`config.mk`:
```
export PLATFORM = ihp-sg13g2
export DESIGN_NAME = ram_loader_flat
export DESIGN_NICKNAME = d
export VERILOG_FILES = /design/src/rtl/ram_loader_if.sv /design/src/rtl/ram_loader.sv /design/src/flat_wrapper.sv
export SDC_FILE = /design/constraint.sdc
export NUM_CORES = 1
export LEC_CHECK = 0
export BUFFER_PORTS_ARGS = -buffer_cell sg13g2_buf_2
export CORE_MARGIN = 17
export CORE_UTILIZATION = 35
export DETAILED_ROUTE_END_ITERATION = 8
export SYNTH_ARGS = -nofsm -noshare
export SYNTH_HDL_FRONTEND = slang
export SYNTH_SLANG_ARGS = --single-unit
export TNS_END_PERCENT = 20
```
`constraint.sdc`:
```
create_clock -name clk -period 4 [get_ports clk]
set_input_delay 0.2 -clock clk [delete_from_list [all_inputs] [get_ports clk]]
set_output_delay 0.2 -clock clk [all_outputs]
set_load 0.005 [all_outputs]
```
`src/rtl/ram_loader_if.sv`:
```
// Bus bundle between ram_loader and its surroundings: command port, host byte links, RAM port.
// The master modport is the loader's view, and the slave modport is the environment's view.
interface ram_loader_if #(
  parameter int AWIDTH = 12,
  parameter int DWIDTH = 16
);
  logic              cmd_start;
  logic              cmd_mode;
  logic [AWIDTH-1:0] cmd_base;
  logic [AWIDTH-1:0] cmd_len;
  logic              busy;
  logic              done;

  logic [7:0]        rx_data;
  logic              rx_valid;
  logic              rx_ready;

  logic [7:0]        tx_data;
  logic              tx_valid;
  logic              tx_ready;

  logic              ram_load;
  logic [AWIDTH-1:0] ram_addr;
  logic [DWIDTH-1:0] ram_d;
  logic [DWIDTH-1:0] ram_q;

  modport master (
    input  cmd_start, cmd_mode, cmd_base, cmd_len,
    input  rx_data, rx_valid, tx_ready, ram_q,
    output busy, done, rx_ready, tx_data, tx_valid,
    output ram_load, ram_addr, ram_d
  );

  modport slave (
    output cmd_start, cmd_mode, cmd_base, cmd_len,
    output rx_data, rx_valid, tx_ready, ram_q,
    input  busy, done, rx_ready, tx_data, tx_valid,
    input  ram_load, ram_addr, ram_d
  );
endinterface

```
`src/rtl/ram_loader.sv`:
```
// Program-RAM loader/dumper: packs host bytes big-endian into words and writes them to RAM,
// or reads a RAM range back through the registered q port and streams it out as bytes.
module ram_loader #(
  parameter int AWIDTH = 12,
  parameter int DWIDTH = 16
) (
  input  logic         clk,
  input  logic         rst_n,
  ram_loader_if.master bus
);

  localparam logic [3:0] IDLE    = 4'd0;
  localparam logic [3:0] LD_HI   = 4'd1;
  localparam logic [3:0] LD_LO   = 4'd2;
  localparam logic [3:0] LD_WR   = 4'd3;
  localparam logic [3:0] RD_ADDR = 4'd4;
  localparam logic [3:0] RD_CAP  = 4'd5;
  localparam logic [3:0] TX_HI   = 4'd6;
  localparam logic [3:0] TX_LO   = 4'd7;
  localparam logic [3:0] DONE    = 4'd8;

  localparam logic [AWIDTH-1:0] ADDR_ONE = AWIDTH'(1);
  localparam logic [AWIDTH:0]   REM_ONE  = (AWIDTH + 1)'(1);

  logic [3:0]        state;
  logic [AWIDTH-1:0] addr;
  logic [AWIDTH:0]   remaining;   // one bit wider so a count of 4096 words fits
  logic [7:0]        hi_byte;
  logic [DWIDTH-1:0] word_buf;

  logic rx_fire;
  logic tx_fire;
  logic last_word;

  assign rx_fire   = bus.rx_valid & bus.rx_ready;
  assign tx_fire   = bus.tx_valid & bus.tx_ready;
  assign last_word = (remaining == REM_ONE);

  // NOTE: non-blocking assignments throughout, so every register samples pre-edge values.
  always_ff @(posedge clk or negedge rst_n) begin
    if (!rst_n) begin
      // NOTE: the byte/word buffers are plain registers, not a memory, so they reset with the rest.
      state        <= IDLE;
      addr         <= '0;
      remaining    <= '0;
      hi_byte      <= '0;
      word_buf     <= '0;
      bus.busy     <= 1'b0;
      bus.done     <= 1'b0;
      bus.rx_ready <= 1'b0;
      bus.tx_valid <= 1'b0;
      bus.tx_data  <= '0;
      bus.ram_load <= 1'b0;
      bus.ram_addr <= '0;
      bus.ram_d    <= '0;
    end else begin
      bus.done     <= 1'b0;
      bus.ram_load <= 1'b0;

      case (state)
        IDLE: begin
          if (bus.cmd_start) begin
            addr      <= bus.cmd_base;
            remaining <= {1'b0, bus.cmd_len} + REM_ONE;
            bus.busy  <= 1'b1;
            if (bus.cmd_mode) begin
              state        <= RD_ADDR;
              bus.ram_addr <= bus.cmd_base;
            end else begin
              state        <= LD_HI;
              bus.rx_ready <= 1'b1;
            end
          end
        end

        LD_HI: begin
          if (rx_fire) begin
            hi_byte <= bus.rx_data;
            state   <= LD_LO;
          end
        end

        LD_LO: begin
          if (rx_fire) begin
            bus.ram_d    <= {hi_byte, bus.rx_data};
            bus.ram_addr <= addr;
            bus.ram_load <= 1'b1;
            bus.rx_ready <= 1'b0;
            state        <= LD_WR;
          end
        end

        // ram_load is high for exactly this cycle; the next word starts right after.
        LD_WR: begin
          addr      <= addr + ADDR_ONE;
          remaining <= remaining - REM_ONE;
          if (last_word) begin
            state    <= DONE;
            bus.done <= 1'b1;
          end else begin
            state        <= LD_HI;
            bus.rx_ready <= 1'b1;
          end
        end

        // ram_addr is already presented; the RAM registers q at the end of this cycle.
        RD_ADDR: state <= RD_CAP;

        RD_CAP: begin
          word_buf     <= bus.ram_q;
          bus.tx_data  <= bus.ram_q[DWIDTH-1 -: 8];
          bus.tx_valid <= 1'b1;
          state        <= TX_HI;
        end

        TX_HI: begin
          if (tx_fire) begin
            bus.tx_data <= word_buf[7:0];
            state       <= TX_LO;
          end
        end

        TX_LO: begin
          if (tx_fire) begin
            bus.tx_valid <= 1'b0;
            addr         <= addr + ADDR_ONE;
            remaining    <= remaining - REM_ONE;
            if (last_word) begin
              state    <= DONE;
              bus.done <= 1'b1;
            end else begin
              state        <= RD_ADDR;
              bus.ram_addr <= addr + ADDR_ONE;
            end
          end
        end

        DONE: begin
          bus.busy <= 1'b0;
          state    <= IDLE;
        end

        default: begin
          state        <= IDLE;
          bus.busy     <= 1'b0;
          bus.rx_ready <= 1'b0;
          bus.tx_valid <= 1'b0;
        end
      endcase
    end
  end

endmodule

```
`src/flat_wrapper.sv`:
```
// flat-port wrapper written by rule: the top's interface ports become plain ports
module ram_loader_flat 
#(
  parameter int AWIDTH = 12,
  parameter int DWIDTH = 16
)
  (clk, rst_n, bus_cmd_start, bus_cmd_mode, bus_cmd_base, bus_cmd_len, bus_rx_data, bus_rx_valid, bus_tx_ready, bus_ram_q, bus_busy, bus_done, bus_rx_ready, bus_tx_data, bus_tx_valid, bus_ram_load, bus_ram_addr, bus_ram_d);
  ram_loader_if #(.AWIDTH(AWIDTH), .DWIDTH(DWIDTH)) bus_i ();
  input  logic clk;
  input  logic rst_n;
  input wire logic [$bits(bus_i.cmd_start)-1:0] bus_cmd_start;
  input wire logic [$bits(bus_i.cmd_mode)-1:0] bus_cmd_mode;
  input wire logic [$bits(bus_i.cmd_base)-1:0] bus_cmd_base;
  input wire logic [$bits(bus_i.cmd_len)-1:0] bus_cmd_len;
  input wire logic [$bits(bus_i.rx_data)-1:0] bus_rx_data;
  input wire logic [$bits(bus_i.rx_valid)-1:0] bus_rx_valid;
  input wire logic [$bits(bus_i.tx_ready)-1:0] bus_tx_ready;
  input wire logic [$bits(bus_i.ram_q)-1:0] bus_ram_q;
  output wire logic [$bits(bus_i.busy)-1:0] bus_busy;
  output wire logic [$bits(bus_i.done)-1:0] bus_done;
  output wire logic [$bits(bus_i.rx_ready)-1:0] bus_rx_ready;
  output wire logic [$bits(bus_i.tx_data)-1:0] bus_tx_data;
  output wire logic [$bits(bus_i.tx_valid)-1:0] bus_tx_valid;
  output wire logic [$bits(bus_i.ram_load)-1:0] bus_ram_load;
  output wire logic [$bits(bus_i.ram_addr)-1:0] bus_ram_addr;
  output wire logic [$bits(bus_i.ram_d)-1:0] bus_ram_d;
  assign bus_i.cmd_start = bus_cmd_start;
  assign bus_i.cmd_mode = bus_cmd_mode;
  assign bus_i.cmd_base = bus_cmd_base;
  assign bus_i.cmd_len = bus_cmd_len;
  assign bus_i.rx_data = bus_rx_data;
  assign bus_i.rx_valid = bus_rx_valid;
  assign bus_i.tx_ready = bus_tx_ready;
  assign bus_i.ram_q = bus_ram_q;
  assign bus_busy = bus_i.busy;
  assign bus_done = bus_i.done;
  assign bus_rx_ready = bus_i.rx_ready;
  assign bus_tx_data = bus_i.tx_data;
  assign bus_tx_valid = bus_i.tx_valid;
  assign bus_ram_load = bus_i.ram_load;
  assign bus_ram_addr = bus_i.ram_addr;
  assign bus_ram_d = bus_i.ram_d;
  ram_loader #(.AWIDTH(AWIDTH), .DWIDTH(DWIDTH)) u_core (.clk(clk), .rst_n(rst_n), .bus(bus_i));
endmodule
```
Yosys cells after proc, flatten, opt, wreduce, memory -nomap -nowiden:

Cells that the tools add are included.
Widths: inputs -> output; s select.

* bitwise logic cells: 5
* $lt $le $gt $ge: 0
* reductions and logical operators: 16
* div/mod/pow operators: 0
* $add $sub $neg: 3
* muxes and demuxes: 37
* shift-type cells: 0
* $mul: 0
* eq/ne operators: 18

Operators by type and width (count)
* $mux 12: 7
* $pmux 12 s3: 2
* $pmux 13 s3: 1
* $pmux 4 s8: 1
* $mux 4: 7
* $mux 13: 2
* $eq 4x3->1 const B: 4
* $pmux 8 s2: 1
* $reduce_or 7->1: 2
* $add 12x1->13 const B: 1
* $eq 13x1->1 const B: 1
* $sub 13x1->13 const B: 1
* $add 12x1->12 const B: 1
* $mux 1: 10
* $ne 2x2->1 const B: 5
* $reduce_and 2->1: 5
* $reduce_and 5->1: 2
* $eq 4x2->1 const B: 2
* $mux 8: 1
* $ne 2x1->1 const B: 4
* $reduce_and 6->1: 1
* $reduce_bool 3->1: 2
* $reduce_or 6->1: 1
* $eq 4x1->1 const B: 1
* 10 further kinds: 14

* latch bits: 0
* logic and storage cells: 92
* memory bits (read-only): 0
* memories: 0
* output and inout port bits: 41
* bits in writable memories: 0
* bits in registers: 86
* bits of input ports: 54

Logic depth before layout (Yosys ltp):

Gate-level depths: netlist of run 1.

* depth after elaboration: 4
* mapped depth: 8
* gate-level depth less buffers: 5

Worst setup path before layout of run 1:

Ideal clock, no wire load.

* kind: reg-to-reg
* start point: register u_core.state[0]
* end point: register u_core.bus.ram_addr[5] (netlist name)
* data arrival time: 1.141 ns
* path buffers: 2
* setup time: 0.122 ns
* setup slack: 2.737 ns
* stages on the path, launching flop included: 8
* cells stage by stage: dfrbpq_1 buf_16 or2_1 o21ai_1 nand2_1 a221oi_1 buf_8 mux2_1

* cells in the longest elaborated chain, start to end: 3
* elaborated cells on any way between the ends: 11

Ends and longest elaborated chain
* start, declared: line ram_loader.sv:25 `logic [3:0] state;`
* start signal, assigned: line ram_loader.sv:43 `state <= IDLE;`
* start signal, assigned: line ram_loader.sv:67 `state <= RD_ADDR;`
* start signal, assigned: line ram_loader.sv:70 `state <= LD_HI;`
* $eq 4x3->1, or another cell as far along: line ram_loader.sv:60 `case (state)`
* $ne 2x1->1 (no line), or another cell as far along
* $reduce_and 6->1 (no line)

Several ways; a longest one is shown, not always the timed one.
A chain may end at the register's enable or synchronous reset.

Worst setup path after layout of run 1:

* start point: register u_core.state[1]
* end point: register u_core.bus.ram_addr[5] (netlist name)

* cells in the longest elaborated chain, start to end: 3
* elaborated cells on any way between the ends: 11

Ends and longest elaborated chain (line)
* $eq 4x3->1, or another cell as far along: ram_loader.sv:60
* $ne 2x1->1 (no line), or another cell as far along
* $reduce_and 6->1 (no line)

Several ways; a longest one is shown, not always the timed one.

==> flow_summary.json, run 1 <==
{
  "yosysUniqueCellTypes": 36,
  "crit_chain": "buf_1 > buf_1 > nand2_1 > nor2_2 > a221oi_1 > buf_1 > mux2_1",
  "num_rows": 41,
  "outcome": "finished, violations left",
  "cts.sinks": 86,
  "syn_nets": 552,
  "ys_warn_count": 1,
  "syn_inst": 498,
  "fin_crit_sh": 0.443,
  "grt_max_degree": 17,
  "fin_crit_ns": 1.77,
  "cp_max_fo": 8,
  "overflow": 0,
  "hold_path.class": "primary input to flip-flop",
  "placed_area_um2": 9450,
  "ant_nets": 0,
  "io_pins": 95,
  "syn_area_per_cell_um2": 17.5,
  "port_buffers": 94,
  "insertion_delay_ns": 0.29,
  "cp.required_ns": 4.17,
  "critPathMaxStageDelay_ns": 0.40,
  "drv_cap": 0,
  "p_leak_nw": 946,
  "initial_core_util": 0.358,
  "vdd_ir_drop_max_mv": 4.57,
  "cts_root_buffer": "buf_8",
  "timing.fmax_ghz": 0.565,
  "final_area_um2": 10200,
  "cpMaxStageDelayCell": "a221oi_1",
  "syn_to_final_growth_pct": 17.3,
  "antenna_found_initial": 0,
  "tns_ns": 0,
  "path_delay_family": "buffers and inverters",
  "dr.pass1.iters": 4,
  "wl_per_cell_um": 29.1,
  "antenna_cells": 0,
  "drc": 0,
  "coreArea_um2": 24400,
  "h-tree-depth": 4,
  "dp.cells": 593,
  "synth_seq_cells": 86,
  "layout-drive-gt1-share": 0.197,
  "crit_path_frequent_cell": "buf_1",
  "dr.first_iter.drc_count": 200,
  "hold_buffers": 0,
  "powerDensity_nw_per_um2": 383,
  "routed_wl_um": 18100,
  "ys_seq_area_frac": 0.482,
  "rsz0062_at_grt": "no",
  "crit_arrival_ns": 1.94,
  "maxSlewViolCount": 0,
  "setup_viol": 0,
  "dieArea_um2": 36900,
  "drv_fanout": 1,
  "final_net_count": 666,
  "hpwl_um": 14200,
  "hold_viol": 0,
  "die_w_um": 192,
  "cts_buffer_depth": 2,
  "instances_no_fill": 620,
  "relSlewSlack": 0.786,
  "cts_buffers": 17,
  "num_vias": 4125,
  "gp_congestion": 0.536,
  "grt_first_pass_wirelength_um": 28100,
  "track_usage": 0.0657,
  "cts_tree": "done",
  "tapCellCount": 0,
  "cts_resized": 0,
  "critPathBufInv": 3,
  "die_h_um": 192,
  "start_kind": "flip-flop",
  "violations": "max-fanout violations",
  "synth_top_flop_cell": "dfrbpq_1",
  "viasPerCell": 6.65,
  "grt_pass1_vias": 4308,
  "cts_setup_buffers": 0,
  "syn-cell-area_um2": 8730,
  "path_class": "flip-flop to flip-flop",
  "clk_pin_slew_worst_paths_ns": 0.03,
  "end_kind": "flip-flop",
  "fin_skew_ns": 0.00425,
  "tightest_slew_ns": 0.536
}
flip-flops by register name (all words and copies together) (netlist names):
register	count
u_core.state	4
u_core.bus.ram_load	1
u_core.bus.busy	1
u_core.remaining	13
u_core.bus.tx_valid	1
u_core.bus.ram_addr	12
u_core.bus.ram_d	16
u_core.addr	12
u_core.word_buf	8
u_core.hi_byte	8
u_core.bus.done	1
u_core.bus.tx_data	8
u_core.bus.rx_ready	1
synthesized netlist by cell type (all sizes together), types with 11 or more instances:
cell type / n / area share
dfrbpq: 86 / 0.48
buf: 39 / 0.049
nand2b: 11 / 0.011
nor3: 12 / 0.015
a21o: 13 / 0.019
nor2: 31 / 0.027
nand3: 24 / 0.025
mux2: 60 / 0.12
o21ai: 58 / 0.060
nand2: 29 / 0.025
a22oi: 24 / 0.030
a21oi: 25 / 0.026
inv: 19 / 0.012
per-stage QoR:
step | hold slack, ns | setup WS (ns) | utilization | power, mW
2_1_floorplan | 0.278 | 2.74 | - | 2.72
3_3_place_gp | 0.296 | 2.29 | 0.387 | 3.02
3_5_place_dp | 0.308 | 2.20 | 0.387 | 3.04
4_1_cts | 0.0805 | 2.19 | 0.420 | 3.94
5_1_grt | 0.0829 | 2.04 | 0.420 | 4.13
6_report | 0.105 | 2.23 | 0.420 | 3.93
path summary, 6_finish.rpt:
path,startpoint,to,slack (ns),cells after the start
max in group asynchronous,rst_n,u_core.word_buf[6]$_DFFE_PN0P_,2.70,6
worst min-delay path,bus_ram_q[3],u_core.word_buf[3]$_DFFE_PN0P_,0.10,2
min in group asynchronous,rst_n,u_core.addr[3]$_DFFE_PN0P_,0.16,1
worst max-delay path,u_core.state[1]$_DFFE_PN0P_,u_core.bus.ram_addr[5]$_DFFE_PN0P_,2.23,7
worst max register to register,u_core.state[1]$_DFFE_PN0P_,u_core.bus.ram_addr[5]$_DFFE_PN0P_,2.23,7
worst min register to register,u_core.hi_byte[2]$_DFFE_PN0P_,u_core.bus.ram_d[10]$_DFFE_PN0P_,0.31,1
cells by family (layout without fill, tap and decap cells):
| logic type | after synthesis | count (layout) | synth area share |
|---|---|---|---|
| buf+inv | 58 | 180 | 0.0613 |
| simple gates | 157 | 157 | 0.168 |
| flops | 86 | 86 | 0.482 |
| compound gates | 126 | 126 | 0.145 |
| xor+xnor | 11 | 11 | 0.0183 |
| mux | 60 | 60 | 0.125 |
final cells by class:
cell class / instances / area, µm²
clock buffer: 17 / 749
clock inverter: 10 / 54.4
fill: 1498 / 14200
inverter: 19 / 103
multi-input combinational: 354 / 3990
sequential: 86 / 4210
timing repair buffer: 134 / 1140
where the power goes:
part / total, mW / internal, mW / switching (mW)
logic: 1.14 / 0.558 / 0.587
registers: 1.89 / 1.71 / 0.178
clock network: 0.890 / 0.605 / 0.284
total: 3.93 / 2.88 / 1.05
cells in the final DEF (no fill, tap or decap), drive strengths merged:
master    n
o21ai    58
a221oi    6
and3      3
and4      2
a22oi    24
nor2     31
or4       1
and2      7
nand3    24
nor2b     7
a21o     13
dfrbpq   86
nor4      7
nand2    29
inv      29
nand3b    6
nor3     12
xor2      3
nand2b   11
or2       6
xnor2     8
nand4     8
a21oi    25
mux2     60
or3       3
buf     151
per-layer routing:
metal | share of wire | global-route usage | wire length [µm]
Metal3 | 0.50 | 0.116 | 9060
Metal2 | 0.47 | 0.149 | 8410
Metal5 | 0.00061 | 0 | 11
Metal4 | 0.032 | 0.000725 | 577
(Power assumes the default switching activity.)
==> run 2, diff against run 1 <==
==> constraint.sdc (replaced) <==
create_clock -name clk -period 1.8 [get_ports clk]
set_input_delay 0.09 -clock clk [delete_from_list [all_inputs] [get_ports clk]]
set_output_delay 0.09 -clock clk [all_outputs]
set_load 0.005 [all_outputs]
==> flow_summary.json, run 2 (synthesis results as in run 1) <==
{
  "outcome": "finished, violations left",
  "violations": "max-fanout violations",
  "dieArea_um2": 36900,
  "path_class": "flip-flop to flip-flop",
  "instances_no_fill": 649,
  "multiInputGateArea_um2": 3990,
  "dr.pass1.iters": 4,
  "regArea_um2": 4210,
  "final_common_cell": "buf_2",
  "final_util": 0.435,
  "r2r_start": "u_core.state[0]$_DFFE_PN0P_",
  "p_leak_nw": 936,
  "fin_crit_ns": 1.57,
  "viasPerCell": 6.58,
  "cts.sinks": 86,
  "r2r-end": "u_core.bus.ram_addr[3]$_DFFE_PN0P_",
  "die_w_um": 192,
  "cts_tree": "done",
  "cts_setup_buffers": 0,
  "timing.fmax_ghz": 0.638,
  "crit_arrival_ns": 1.74,
  "largest_register_ffs": 16,
  "routed_wl_um": 18500,
  "grt_max_degree": 17,
  "vdd_ir_drop_max_mv": 13.5,
  "rsz0062_at_grt": "no",
  "fillCellCount": 1440,
  "coreArea_um2": 24400,
  "fin_skew_ns": 0.0145,
  "drt-metal2-wl_um": 8870,
  "io_pins": 95,
  "gp_congestion": 0.518,
  "top_layer_used": "Metal5",
  "setup_viol": 0,
  "tns_ns": 0,
  "setup_slack_ns": 0.234,
  "final_net_count": 695,
  "final_cell_mix": "96 x buf_2, 86 x dfrbpq_1, 60 x mux2_1",
  "start_kind": "flip-flop",
  "grt_pass1_vias": 4403,
  "end_kind": "flip-flop",
  "initial_core_util": 0.358,
  "track_usage": 0.0674,
  "cts_buffers": 17,
  "cts_root_buffer": "buf_8",
  "h-tree-depth": 4,
  "worstSetupStartpoint": "u_core.state[0]$_DFFE_PN0P_",
  "dr.first_iter.drc_count": 220,
  "hold_path.class": "primary input to asynchronous set/reset pin",
  "drc": 0,
  "maxSlewViolCount": 0,
  "powerDensity_nw_per_um2": 830,
  "clk_pin_slew_worst_paths_ns": 0.03,
  "cts_buffer_depth": 2,
  "cp_max_fo": 8,
  "drv_fanout": 1,
  "antenna_found_initial": 0,
  "largestRegisters": "u_core.bus.ram_d: 16 flops, u_core.remaining: 13 flops",
  "top_register": "u_core.bus.ram_d",
  "die_h_um": 192,
  "relSlewSlack": 0.857,
  "antenna_cells": 0,
  "overflow": 0,
  "metal3_length_um": 9040,
  "dpl_worst_slack_ns": 0.242,
  "grt_first_pass_wirelength_um": 28900,
  "drv_cap": 0,
  "rr_worst_depth": 8,
  "port_buffers": 94,
  "tightest_slew_ns": 0.358,
  "ant_nets": 0,
  "wl_metal4_um": 605,
  "dp.cells": 606,
  "cts_resized": 0,
  "layout-drive-gt1-share": 0.193,
  "hpwl_um": 14400,
  "num_rows": 41,
  "hold_viol": 0,
  "insertion_delay_ns": 0.30,
  "num_vias": 4272,
  "syn_to_final_growth_pct": 21.6,
  "cp.required_ns": 1.97,
  "tapCellCount": 0,
  "r2r_setup_slack_ns": 0.23,
  "crit_path_end": "u_core.bus.ram_addr[3]$_DFFE_PN0P_",
  "wl_per_cell_um": 28.6,
  "fin_crit_sh": 0.870
}
-- run 2: timing repair --
| action | 4_1_cts | 5_1_grt |
|---|---|---|
| setup endpoints to repair | 0 | 0 |
| endpoints found under the hold margin | 22 | 1 |
| hold buffers | 15 | 1 |
-- run 2: critical path: stages (launching register included) --
cell      delay, ns
dfrbpq_1       0.24
buf_1          0.16
or2_1          0.16
o21ai_1        0.09
nand2_1        0.07
a221oi_1       0.15
buf_2          0.16
buf_1          0.21
mux2_1         0.21
-- run 2: worst min-delay path by stage --
stage / slack (ns) / to / cells past startpoint / start
2_1_floorplan: 0.19 / u_core.addr[0]$_DFFE_PN0P_ / 0 / rst_n
3_3_place_gp: 0.28 / u_core.word_buf[0]$_DFFE_PN0P_ / 2 / bus_ram_q[0]
3_5_place_dp: 0.28 / u_core.word_buf[3]$_DFFE_PN0P_ / 2 / bus_ram_q[3]
4_1_cts: 0.003 / u_core.addr[4]$_DFFE_PN0P_ / 1 / rst_n
5_1_grt: 0.007 / u_core.addr[4]$_DFFE_PN0P_ / 1 / rst_n
6_report: 0.007 / u_core.addr[4]$_DFFE_PN0P_ / 1 / rst_n
-- run 2: area by class of cell --
type                       instances  area share
clock buffer                      17      0.0705
clock inverter                    10     0.00512
inverter                          19     0.00973
multi-input combinational        354       0.375
sequential                        86       0.397
timing repair buffer             163       0.143
-- run 2: report_power, final --
group	switching [mW]	internal [mW]	total, mW
Clock	0.635	1.35	1.98
Combinational	1.32	1.30	2.62
Sequential	0.406	3.81	4.21
Total	2.36	6.45	8.82
-- run 2: routing by layer --
layer,GRT usage,vias to the layer above
Metal5,0,-
Metal4,0.00133,7
Metal3,0.116,137
Metal2,0.157,1982
Metal1,-,2146
-- run 2: per-stage QoR --
stage | instance area (µm²) | hold slack [ns] | total power, mW
2_1_floorplan | 8730 | 0.187 | 6.04
3_3_place_gp | 9560 | 0.285 | 6.74
3_5_place_dp | 9560 | 0.284 | 6.82
4_1_cts | 10600 | 0.00270 | 8.85
5_1_grt | 10600 | 0.00740 | 9.27
6_report | 10600 | 0.00702 | 8.82
==> run 3, diff against run 2 <==
--- a/config.mk
+++ b/config.mk
@@ -6,7 +6,6 @@
 export NUM_CORES = 1
 export LEC_CHECK = 0
 export BUFFER_PORTS_ARGS = -buffer_cell sg13g2_buf_2
-export CORE_MARGIN = 17
 export CORE_UTILIZATION = 35
 export DETAILED_ROUTE_END_ITERATION = 8
 export SYNTH_ARGS = -nofsm -noshare
==> flow_summary.json, run 3 (synthesis results as in run 1) <==
{
  "hold_path.class": "primary input to asynchronous set/reset pin",
  "start_kind": "flip-flop",
  "violations": "max-fanout violations",
  "tapCellCount": 0,
  "clk_pin_slew_worst_paths_ns": 0.03,
  "critPathMaxStageDelay_ns": 0.25,
  "tns_ns": 0,
  "crit_chain": "buf_1 > nand3b_1 > a21o_1 > nand2_2 > buf_1 > o21ai_1 > nor4_1",
  "dr.pass1.iters": 4,
  "layout-drive-gt1-share": 0.199,
  "drv_cap": 0,
  "cts_buffer_depth": 2,
  "drc": 0,
  "port_buffers": 94,
  "initial_core_util": 0.358,
  "crit_path_frequent_cell": "buf_1",
  "die_h_um": 193,
  "viasPerCell": 6.51,
  "outcome": "finished, violations left",
  "tightest_slew_ns": 0.460,
  "relSlewSlack": 0.817,
  "fillCellCount": 1455,
  "fin_crit_ns": 1.55,
  "hpwl_um": 14400,
  "final_common_cell": "buf_2",
  "track_usage": 0.0671,
  "cts_buffers": 17,
  "num_vias": 4218,
  "wl_metal4_um": 520,
  "io_pins": 95,
  "powerDensity_nw_per_um2": 828,
  "die_w_um": 193,
  "top_register": "u_core.bus.ram_d",
  "largestRegisters": "u_core.bus.ram_d: 16 flops, u_core.remaining: 13 flops",
  "drv_fanout": 1,
  "rsz0062_at_grt": "no",
  "p_leak_nw": 932,
  "grt_pass1_vias": 4342,
  "fin_crit_sh": 0.860,
  "num_rows": 41,
  "cts_root_buffer": "buf_8",
  "cp_max_fo": 8,
  "final_net_count": 694,
  "vdd_ir_drop_max_mv": 12.1,
  "largest_register_ffs": 16,
  "maxSlewViolCount": 0,
  "path_class": "flip-flop to flip-flop",
  "grt_first_pass_wirelength_um": 28600,
  "hold_viol": 0,
  "fin_skew_ns": 0.00794,
  "coreArea_um2": 24400,
  "top_layer_used": "Metal4",
  "critPathBufInv": 2,
  "end_kind": "flip-flop",
  "cts_tree": "done",
  "gp_congestion": 0.518,
  "final_cell_mix": "99 x buf_2, 86 x dfrbpq_1, 60 x mux2_1",
  "antenna_cells": 0,
  "drt-metal2-wl_um": 8910,
  "overflow": 0,
  "crit_cells": 7,
  "timing.fmax_ghz": 0.646,
  "wl_per_cell_um": 28.5,
  "whs_ns": 0.0338,
  "h-tree-depth": 4,
  "dr.first_iter.drc_count": 231,
  "metal3_length_um": 9070,
  "grt_max_degree": 17,
  "crit_arrival_ns": 1.70,
  "cts.sinks": 86,
  "cp.required_ns": 1.95,
  "rr_worst_depth": 7,
  "cpMaxStageDelayCell": "dfrbpq_1",
  "path_delay_family": "simple AND/OR/NAND/NOR gates",
  "routed_wl_um": 18500,
  "cts_resized": 0,
  "ant_nets": 0,
  "insertion_delay_ns": 0.30,
  "syn_to_final_growth_pct": 21.7,
  "setup_viol": 0,
  "antenna_found_initial": 0,
  "dieArea_um2": 37200
}
## run 3: cell types whose count changed in the layout (fill, tap and decap cells not counted), sizes merged
cell,before,now
buf,164,163
## run 3: per-layer routing
metal	vias up	track usage
Metal1	2141	-
Metal2	1961	0.155
Metal3	116	0.117
Metal4	0	0.000480
Metal5	-	0
## run 3: area by class of cell
class	instances	area, µm²	area share
clock inverters	10	54.4	0.00512
inverters	19	103	0.00973
multi-input cells	354	3990	0.375
flip-flops and latches	86	4210	0.396
repair buffers	162	1520	0.143
clock buffers	17	749	0.0705
## run 3: final timing paths
check,to,slack (ns),start
setup / recovery,u_core.remaining[10]$_DFFE_PN0P_,0.25,u_core.state[0]$_DFFE_PN0P_
hold / removal,u_core.addr[3]$_DFFE_PN0P_,0.03,rst_n
setup reg to reg,u_core.remaining[10]$_DFFE_PN0P_,0.25,u_core.state[0]$_DFFE_PN0P_
hold reg to reg,u_core.bus.ram_d[13]$_DFFE_PN0P_,0.31,u_core.hi_byte[5]$_DFFE_PN0P_
max in group asynchronous,u_core.remaining[9]$_DFFE_PN0P_,1.20,rst_n
min in group clk,u_core.addr[0]$_DFFE_PN0P_,0.04,bus_cmd_base[0]
## run 3: stage by stage
stage / std cells / instance area, µm² / worst slack, ns / total power [mW] / utilization
2_1_floorplan: 498 / 8730 / 0.537 / 6.04 / -
3_3_place_gp: 605 / 9570 / 0.312 / 6.75 / 0.392
3_5_place_dp: 605 / 9570 / 0.292 / 6.82 / 0.392
4_1_cts: 648 / 10600 / 0.290 / 8.84 / 0.436
5_1_grt: 648 / 10600 / 0.118 / 9.26 / 0.436
6_report: 648 / 10600 / 0.252 / 8.80 / 0.436
## run 3: what timing repair did
action / in CTS / in global routing
setup endpoints to repair: 0 / 0
hold endpoints to repair: 24 / 0
hold buffers: 16 / 0
setup buffers: 0 / 0
## run 3: worst reg2reg max path, delay by kind of cell (launching register included)
family	cells	stage delay, ns
and+or+nand+nor	3	0.43
buffers and inverters	2	0.40
AOI/OAI and AO/OA	2	0.34
DFF	1	0.25
## run 3: power breakdown
group          switching (mW)  total (mW)  internal, mW
sequential              0.404        4.21          3.81
combinational            1.31        2.62          1.31
clock                   0.622        1.97          1.35
